### config.mk
export PLATFORM = ihp-sg13g2
export DESIGN_NAME = uart_tx_fifo
export DESIGN_NICKNAME = d
export VERILOG_FILES = /design/src/rtl/uart_tx_fifo.sv
export SDC_FILE = /design/constraint.sdc
export NUM_CORES = 1
export LEC_CHECK = 0
export BUFFER_PORTS_ARGS = -buffer_cell sg13g2_buf_2
export CAP_MARGIN = 10
export CORE_UTILIZATION = 40
export CTS_CLUSTER_DIAMETER = 100
export DETAILED_ROUTE_END_ITERATION = 6
export GPL_TIMING_DRIVEN = 0
export PLACE_DENSITY = 0.61
export SYNTH_ARGS = -nofsm -noshare
export SYNTH_HDL_FRONTEND = slang
export SYNTH_SLANG_ARGS = --single-unit
### constraint.sdc
create_clock -name i_clk -period 3.3 [get_ports i_clk]
set_clock_uncertainty 0.1 [all_clocks]
set_input_delay 0.66 -clock i_clk [delete_from_list [all_inputs] [get_ports i_clk]]
set_output_delay 0.66 -clock i_clk [all_outputs]
set_load 0.01 [all_outputs]
### src/rtl/uart_tx_fifo.sv
// First-word-fall-through byte FIFO feeding the UART transmitter, with registered status.
// Optional sticky overflow flag enabled by defining UART_TX_FIFO_OVF_EN.
module uart_tx_fifo #(
  parameter int unsigned DEPTH      = 16,
  parameter int unsigned DATA_WIDTH = 8
) (
  input  logic                    i_clk,
  input  logic                    i_rst_n,
  input  logic [DATA_WIDTH-1:0]   i_wr_data,
  input  logic                    i_wr_en,
  output logic                    o_full,
  output logic                    o_empty,
  output logic [$clog2(DEPTH):0]  o_level,
  output logic [DATA_WIDTH-1:0]   o_data,
  output logic                    o_valid,
  input  logic                    i_ready,
  input  logic                    i_ovf_clr,
  output logic                    o_overflow
);

  localparam int unsigned AW = $clog2(DEPTH);
  localparam logic [AW:0] PTR_ONE = (AW+1)'(1);

  logic [DATA_WIDTH-1:0] mem [DEPTH];
  logic [AW:0]           wr_ptr;
  logic [AW:0]           rd_ptr;
  logic                  full;
  logic                  empty;
  logic                  push;
  logic                  pop;

  // Wrap bit distinguishes full from empty when the index bits match.
  assign empty = (wr_ptr == rd_ptr);
  assign full  = (wr_ptr[AW-1:0] == rd_ptr[AW-1:0]) && (wr_ptr[AW] != rd_ptr[AW]);
  assign push  = i_wr_en && !full;
  assign pop   = !empty && i_ready;

  always_ff @(posedge i_clk or negedge i_rst_n) begin
    if (!i_rst_n) begin
      wr_ptr <= '0;
      rd_ptr <= '0;
    end else begin
      if (push) wr_ptr <= wr_ptr + PTR_ONE;
      if (pop)  rd_ptr <= rd_ptr + PTR_ONE;
    end
  end

  always_ff @(posedge i_clk) begin
    if (push) mem[wr_ptr[AW-1:0]] <= i_wr_data;
  end

  assign o_full  = full;
  assign o_empty = empty;
  assign o_valid = !empty;
  assign o_level = wr_ptr - rd_ptr;
  assign o_data  = mem[rd_ptr[AW-1:0]];

`ifdef UART_TX_FIFO_OVF_EN
  logic ovf_q;

  // Set has priority over clear so a concurrent overflow is never lost.
  always_ff @(posedge i_clk or negedge i_rst_n) begin
    if (!i_rst_n) begin
      ovf_q <= 1'b0;
    end else if (i_wr_en && full) begin
      ovf_q <= 1'b1;
    end else if (i_ovf_clr) begin
      ovf_q <= 1'b0;
    end
  end

  assign o_overflow = ovf_q;
`else
  logic unused_ovf_clr;

  assign unused_ovf_clr = i_ovf_clr;
  assign o_overflow     = 1'b0;
`endif

endmodule

==> flow_metrics.tcl, run 1 <==
set metrics [dict create \
    status "complete, but fails checks" \
    violations "fanout limit" \
    syn_area_per_cell_sq_um 26.5 \
    route.vias.total 4108 \
    grt_pass1_wl_microns 35600 \
    critPathArrivalTime_ns 2.37 \
    grt_overflow_total 0 \
    slew-limit-headroom_pct 79.9 \
    maxCapViolations 0 \
    maxSlewViolCount 0 \
    clockBufferDepth 3 \
    ys_ff_latch 138 \
    clock-sinks 138 \
    dp_hpwl_microns 16600 \
    yosys.area_share.simple_pct 4.81 \
    firstDrtPassIters 4 \
    peakVddDrop_mv 3.43 \
    tightestPinTransition_ns 0.505 \
    synth_xor_area_share_pct 2.24 \
    finalHoldViolCount 0 \
    drv_fanout 1 \
    synth_area_leaders "dfrbpq_1, mux2_1, mux4_1" \
    seq_area_frac_synth_pct 55.0 \
    core_sq_mm 0.0297 \
    num_rows 45 \
    start_util_pct 41.3 \
    track_usage_pct 7.48 \
    synth_compound_area_share_pct 1.49 \
    numPortBuffers 19 \
    power_leakage_nw 1030 \
    yosysWarnings 1 \
    tns_ns 0 \
    nets 702 \
    cts.root.buffer_cell "buf_8" \
    fillers 1588 \
    drt_iter0_markers 125 \
    syn_area_sq_mm 0.0123 \
    wl_microns 24300 \
    synth.top_cell.area_share_pct 55.0 \
    crit_type "flip-flop to primary output" \
    fp.dieArea_sq_mm 0.0442 \
    htreeDepth 5 \
    ctsHoldBuffers 0 \
    drtAntennaViolNets 0 \
    worstPathMaxFanout 8 \
    synth.most_common_cell "dfrbpq_1" \
    hold_class "flip-flop to flip-flop" \
    finalCritPeriodShare_pct 94.9 \
    crit_family "buffers and inverters" \
    vias_per_cell 5.89 \
    setup.worst_path.end_class "primary output" \
    clk_pin_slew_worst_paths_ns 0.03 \
    ys.flop_type "dfrbpq_1" \
    synthCells 464 \
    critPathMaxStageDelay_ns 0.43 \
    cts_tree "done" \
    die_y_microns 210 \
    clk_latency_ns 0.37 \
    rsz0062_at_grt "no" \
    dp_slack_ns 0.499 \
    synthMuxAreaShare_pct 30.3 \
    yosysTopAreaCell "dfrbpq_1" \
    synthTopCellsByCount "dfrbpq_1, mux2_1, mux4_1" \
    finalWorstSetupSlack_ns 0.169 \
    grt_max_degree 17 \
    fmax_mhz 319 \
    antenna_found_initial 0 \
    antennaDiodeCount 0 \
    io_pins 30 \
    setup_viol 0 \
    drc 0 \
    crit_path_start_kind "flip-flop" \
    cts_buffers 49 \
    cp.required_ns 2.54 \
    grt_pass1_vias 4528 \
    die_x_microns 210 \
    wl_per_cell_microns 34.8 \
    finalWorstPathRequiredPeriod_ns 3.13 \
    synth_comb_area_leader "multiplexers" \
    crit_buf_inv 5 \
    nWellTaps 0 \
    synth.distinct_cells 30 \
    gp_congestion 0.459 \
    powerDensity_mw_per_mm2 540 \
    syn2layout_area_growth_pct 23.3 \
    worstPathCellList "buf_8, buf_1, buf_2, buf_1, mux4_1, mux2_1, nand2_1, o21ai_1, buf_2" \
    drive_gt1_share_pct 14.3 \
    slowest_stage "buf_1" \
]
==> sequential cells by signal (all words and copies together), names as in the netlist <==
| register | flops |
|---|---|
| rd_ptr | 5 |
| wr_ptr | 5 |
| mem | 128 |
==> power breakdown <==
| group | switching, mW | internal (mW) |
|---|---|---|
| Combinational | 1.03 | 1.44 |
| Sequential | 0.267 | 3.39 |
| Clock | 0.607 | 1.44 |
| Total | 1.90 | 6.27 |
==> cell families (layout without fill, tap and decap cells) <==
group           count (synthesis)  count (layout)
compound gates                 19              19
xor+xnor                       19              19
buf+inv                        56             162
flops                         138             138
mux                           168             168
other cells                     2             129
simple gates                   62              62
==> per-layer routing <==
| metal | track usage, % | routed length (microns) | vias up |
|---|---|---|---|
| Metal1 | - | - | 2161 |
| Metal2 | 19.7 | 14000 | 1932 |
| Metal3 | 11.2 | 10100 | 15 |
| Metal4 | 0 | 82 | 0 |
| Metal5 | 0 | 0 | - |
==> per-stage QoR <==
| stage | hold slack [ns] | power (mW) | utilization, % | cell area [sq um] | std cells |
|---|---|---|---|---|---|
| 6_report | 0.200 | 8.17 | 51.0 | 15100 | 697 |
| 5_1_grt | 0.204 | 8.52 | 51.0 | 15100 | 697 |
| 4_1_cts | 0.196 | 8.23 | 50.9 | 15100 | 697 |
| 3_5_place_dp | 0.186 | 6.15 | 45.7 | 13600 | 638 |
| 3_3_place_gp | 0.182 | 6.01 | 45.0 | 13400 | 610 |
| 2_1_floorplan | 0.168 | 5.40 | - | 13200 | 591 |
==> cell type report <==
cell class / instances / area, sq um / share of cell area (%)
timing repair buffer: 47 / 379 / 2.50
inverter: 3 / 16.3 / 0.108
multi-input combinational: 268 / 4780 / 31.5
tie: 129 / 936 / 6.18
sequential: 138 / 6760 / 44.6
buffer: 53 / 717 / 4.73
clock buffer: 49 / 1500 / 9.93
clock inverter: 10 / 54.4 / 0.359
==> what timing repair did <==
action	in CTS	in global routing
gates resized for setup	0	2
setup endpoints to repair	0	5
setup buffers	0	0
==> worst register-to-register path: cells and delay by family (launching register included) <==
family | cells | stage delay, ns
simple gates | 3 | 0.57
buf+inv | 6 | 1.07
mux | 1 | 0.24
flops | 1 | 0.18
xor+xnor | 1 | 0.21
==> worst paths after layout <==
check / from / endpoint / slack [ns] / cells after the start
hold reg to reg: rd_ptr[4] / rd_ptr[4] / 0.20 / 1
setup reg to reg: rd_ptr[0] / mem[15][3] / 0.80 / 11
min in group asynchronous: i_rst_n / wr_ptr[3] / 0.39 / 1
hold / removal: rd_ptr[4] / rd_ptr[4] / 0.20 / 1
max in group asynchronous: i_rst_n / rd_ptr[3] / 2.41 / 2
setup / recovery: rd_ptr[0] / o_data[6] / 0.17 / 9
==> cells in the final DEF, fill, tap and decap left out <==
master      n
buf_4       8
buf_16     17
a21oi_1    10
buf_8      47
tiehi     128
nand3_1     6
dfrbpq_1  138
nand2_1    15
nand3b_1    1
a221oi_1    2
mux2_1    134
nor4_2      1
buf_1      52
nand2b_1    4
nand2_2     1
nand4_1     2
xor2_1      7
nor2_1      9
o21ai_1     7
and3_2      1
xnor2_1    12
and2_1      2
and3_1      1
nor3_1      1
tielo       1
and4_1      8
mux4_1     34
nor2b_1    10
buf_2      25
inv_1      13
No activity file was read; power rests on OpenSTA's default activity.
==> inputs of run 2 (changes only) <==
- CORE_MARGIN: not set -> 20
- HOLD_SLACK_MARGIN: not set -> 0.08
==> run 2 against run 1 <==
The run still ends with fanout limit unresolved. Maximum frequency grew 0.34%. Non-clock buffer count unchanged. Routed wire length is 0.38% lower. Final cell count did not move. Core utilization is essentially flat. Sequential power barely moved. Combinational power barely moved. Power is essentially flat. Sequential share of layout area hardly changed. Critical endpoint is now o_data[4]. Largest cell class unchanged. Largest power group unchanged.
==> flow_metrics.tcl, run 2 (synthesized netlist as in run 1, its figures left out) <==
set metrics [dict create \
    largest_reg_flops 128 \
    worstPathMaxFanout 8 \
    clockBufferDepth 3 \
    firstDrtPassIters 4 \
    tightestPinTransition_ns 0.493 \
    antenna_found_initial 0 \
    finalWorstPathRequiredPeriod_ns 3.12 \
    wl_microns 24200 \
    crit_path_start_kind "flip-flop" \
    peakVddDrop_mv 12.9 \
    powerDensity_mw_per_mm2 540 \
    power_leakage_nw 1030 \
    drive_gt1_share_pct 14.2 \
    route.vias.total 4241 \
    r2r-end "mem[15][7]" \
    vias_per_cell 6.08 \
    ctsHoldBuffers 0 \
    wl_per_cell_microns 34.7 \
    cp.required_ns 2.54 \
    violations "fanout limit" \
    cts.root.buffer_cell "buf_8" \
    fp.dieArea_sq_mm 0.0463 \
    finalWorstSetupSlack_ns 0.179 \
    finalCritPeriodShare_pct 94.6 \
    r2r_start "rd_ptr[0]" \
    setup.worst_path.end_class "primary output" \
    holdCritStartpoint "rd_ptr[4]" \
    core_sq_mm 0.0297 \
    drt_iter0_markers 199 \
    whs_endpoint "rd_ptr[4]" \
    slew-limit-headroom_pct 80.3 \
    worstPathCellList "buf_8, buf_1, buf_2, buf_1, mux4_1, mux2_1, nand2_1, o21ai_1, buf_2" \
    status "complete, but fails checks" \
    drtAntennaViolNets 0 \
    dp_slack_ns 0.518 \
    layout_common_cells "dfrbpq_1, mux2_1, tiehi" \
    clock-sinks 138 \
    io_pins 30 \
    holdWs_ns 0.202 \
    gp_congestion 0.460 \
    nets 702 \
    clk_pin_slew_worst_paths_ns 0.02 \
    cts_setup_buffers 0 \
    tns_ns 0 \
    antennaDiodeCount 0 \
    die_y_microns 215 \
    setup_viol 0 \
    cts_buffers 49 \
    critPathMaxStageDelay_ns 0.42 \
    crit_type "flip-flop to primary output" \
    rsz0062_at_grt "no" \
    dp_hpwl_microns 16500 \
    grt_pass1_wl_microns 35400 \
    grt_overflow_total 0 \
    maxSlewViolCount 0 \
    die_x_microns 215 \
    r2r_setup_slack_ns 0.80 \
    htreeDepth 5 \
    final_common_cell "dfrbpq_1" \
    post_cts_resized 0 \
    drv_fanout 1 \
    worstHoldPathCells 1 \
    grt_pass1_vias 4550 \
    grt_max_degree 17 \
    cts_tree "done" \
    num_rows 45 \
    drc 0 \
    crit_family "buffers and inverters" \
    start_util_pct 41.3 \
    track_usage_pct 7.16 \
    fmax_mhz 320 \
    numPortBuffers 19 \
    hold_class "flip-flop to flip-flop" \
    crit_buf_inv 5 \
    critPathArrivalTime_ns 2.36 \
    syn2layout_area_growth_pct 23.3 \
    maxCapViolations 0 \
    nWellTaps 0 \
    slowest_stage "buf_1" \
    finalHoldViolCount 0 \
    r2r_cells 11 \
    clk_latency_ns 0.36 \
]
run 2: changes by cell type in the layout (fill, tap and decap cells not counted):
cell,change
buf_1,+1
buf_2,-1
run 2: cell type report:
| cell class | count | area [sq um] |
|---|---|---|
| plain buffers | 53 | 717 |
| clock buffers | 49 | 1500 |
| clock inverters | 10 | 54.4 |
| fillers | 1592 | 14600 |
| inverters | 3 | 16.3 |
| multi-input cells | 268 | 4780 |
| flip-flops and latches | 138 | 6760 |
| tie cells | 129 | 936 |
| repair buffers | 47 | 377 |
run 2: how the worst max path moves through the flow:
stage              start   endpoint  slack [ns]  cells after the start
2_1_floorplan  rd_ptr[0]  o_data[1]        1.48                      4
6_report       rd_ptr[0]  o_data[4]        0.18                      9
3_5_place_dp   rd_ptr[1]  o_data[7]        0.52                      9
5_1_grt        rd_ptr[0]  o_data[6]        0.05                      9
4_1_cts        rd_ptr[1]  o_data[7]        0.12                      9
3_3_place_gp   rd_ptr[0]  o_data[1]        1.11                      5
run 2: layer usage:
layer / up-vias / wire length, microns / GRT usage [%]
Metal5: - / 7 / 0
Metal3: 46 / 9960 / 10.6
Metal1: 2159 / - / -
Metal2: 2034 / 13800 / 19.0
Metal4: 2 / 439 / 0
run 2: stage by stage:
step / instance area [sq um] / util, % / instances / power [mW]
final: 15100 / 51.0 / 697 / 8.18
after global placement: 13400 / 45.0 / 610 / 6.01
after global routing: 15100 / 51.0 / 697 / 8.52
after floorplan: 13200 / - / 591 / 5.40
after CTS: 15100 / 50.9 / 697 / 8.23
after detailed placement: 13600 / 45.7 / 638 / 6.15
run 2: report_power, final:
group / total, mW / switching (mW) / internal [mW]
combinational: 2.47 / 1.03 / 1.44
clock: 2.05 / 0.603 / 1.44
sequential: 3.66 / 0.272 / 3.39
total: 8.18 / 1.91 / 6.27
==> inputs of run 3 (changes only) <==
- MAX_ROUTING_LAYER: not set -> Metal4
==> run 3 against run 2 <==
The flow still finishes with violations (fanout limit). First-iteration DRC count fell by 10%. Register-to-register slack barely moved. Core utilization did not move. Sequential power barely moved. Worst hold slack got worse by 0.0016 ns. Final cell count did not move. Sequential cell count did not move. Combinational power barely moved. Power barely moved. Largest power group unchanged.
==> flow_metrics.tcl, run 3 (synthesized netlist as in run 1, its figures left out) <==
set metrics [dict create \
    wl_per_cell_microns 34.7 \
    drc 0 \
    final_common_cell "dfrbpq_1" \
    drt_iter0_markers 179 \
    peakVddDrop_mv 12.8 \
    tightestPinTransition_ns 0.502 \
    crit_path_start_kind "flip-flop" \
    grt_pass1_wl_microns 35500 \
    cp.required_ns 2.54 \
    start_util_pct 41.3 \
    fillers 1592 \
    track_usage_pct 9.94 \
    maxSlewViolCount 0 \
    powerDensity_mw_per_mm2 540 \
    multiInputGateArea_sq_mm 0.00478 \
    power_leakage_nw 1030 \
    core_sq_mm 0.0297 \
    die_x_microns 215 \
    setup.worst_path.end_class "primary output" \
    antennaDiodeCount 0 \
    route.vias.total 4256 \
    largest_reg_flops 128 \
    worstHoldPathCells 1 \
    critPathArrivalTime_ns 2.37 \
    status "complete, but fails checks" \
    clockBufferDepth 3 \
    clk_latency_ns 0.36 \
    drive_gt1_share_pct 14.2 \
    die_y_microns 215 \
    grt_pass1_vias 4574 \
    post-route-util_pct 51.0 \
    crit_cells 9 \
    nets 702 \
    worstPathMaxFanout 8 \
    worstPathCellList "buf_8, buf_1, buf_2, buf_1, mux4_1, mux2_1, nand2_1, o21ai_1, buf_2" \
    finalWorstSetupSlack_ns 0.172 \
    dp_slack_ns 0.518 \
    layout_common_cells "dfrbpq_1, mux2_1, tiehi" \
    rsz0062_at_grt "no" \
    cts_tree "done" \
    slowest_stage "buf_1" \
    antenna_found_initial 0 \
    setup_viol 0 \
    cts_buffers 49 \
    wl_microns 24200 \
    io_pins 30 \
    fp.dieArea_sq_mm 0.0463 \
    clk_pin_slew_worst_paths_ns 0.02 \
    drtAntennaViolNets 0 \
    slew-limit-headroom_pct 80.0 \
    nWellTaps 0 \
    wl_metal2_microns 13900 \
    grt_max_degree 17 \
    wl_metal3_microns 9970 \
    grt_overflow_total 0 \
    r2r_setup_slack_ns 0.79 \
    num_rows 45 \
    cts.root.buffer_cell "buf_8" \
    finalHoldViolCount 0 \
    firstDrtPassIters 4 \
    numPortBuffers 19 \
    syn2layout_area_growth_pct 23.3 \
    maxCapViolations 0 \
    r2r_cells 11 \
    violations "fanout limit" \
    finalCritPeriodShare_pct 94.8 \
    ctsHoldBuffers 0 \
    metal4_length_microns 272 \
    crit_family "buffers and inverters" \
    tns_ns 0 \
    crit_type "flip-flop to primary output" \
    critPathMaxStageDelay_ns 0.42 \
    hold_class "flip-flop to flip-flop" \
    regArea_sq_mm 0.00676 \
    drv_fanout 1 \
    fmax_mhz 320 \
    gp_congestion 0.562 \
    vias_per_cell 6.11 \
    finalWorstPathRequiredPeriod_ns 3.13 \
    clock-sinks 138 \
    dp_hpwl_microns 16500 \
    crit_buf_inv 5 \
    htreeDepth 5 \
]
run 3: path summary, 6_finish.rpt:
check                      startpoint    endpoint
max                         rd_ptr[0]   o_data[7]
min                         rd_ptr[4]   rd_ptr[4]
max reg2reg                 rd_ptr[0]  mem[15][7]
min reg2reg                 rd_ptr[4]   rd_ptr[4]
max in group asynchronous     i_rst_n   rd_ptr[1]
min in group asynchronous     i_rst_n   wr_ptr[3]
run 3: report_power, final:
group,total [mW],internal (mW),switching [mW]
registers,3.66,3.39,0.271
logic,2.47,1.44,1.04
clock network,2.05,1.44,0.602
total,8.18,6.27,1.91
run 3: layout make-up:
cell class	count	area share, %
Buffer	53	4.73
Clock buffer	49	9.93
Clock inverter	10	0.359
Inverter	3	0.108
Multi-Input combinational cell	268	31.5
Sequential cell	138	44.6
Tie cell	129	6.18
Timing Repair Buffer	47	2.49
run 3: worst reg2reg max path, stage delays in order (launching register included):
cell and delay [ns]:
dfrbpq_1 0.18, buf_8 0.08, buf_1 0.34, xor2_1 0.21
nor4_2 0.26, nand2_2 0.19, buf_8 0.12, buf_1 0.13
nand2_1 0.08, buf_8 0.08, buf_1 0.35, mux2_1 0.25
run 3: routing by layer:
layer / part of all wire [%] / vias up / GRT usage, %
Metal1: - / 2161 / -
Metal2: 58 / 2058 / 19.1
Metal3: 41 / 37 / 10.5
Metal4: 1.1 / 0 / 0
Metal5: 0 / - / -
run 3: repair_timing:
action,in CTS,in global routing
setup buffers,0,0
setup endpoints to repair,0,1
gates resized for setup,0,1
run 3: metrics by stage:
step / hold WS (ns) / cell area [sq um] / power [mW] / instances
3_5_place_dp: 0.201 / 13600 / 6.15 / 638
4_1_cts: 0.207 / 15100 / 8.23 / 697
3_3_place_gp: 0.181 / 13400 / 6.01 / 610
5_1_grt: 0.225 / 15100 / 8.52 / 697
6_report: 0.200 / 15100 / 8.18 / 697
2_1_floorplan: 0.168 / 13200 / 5.40 / 591
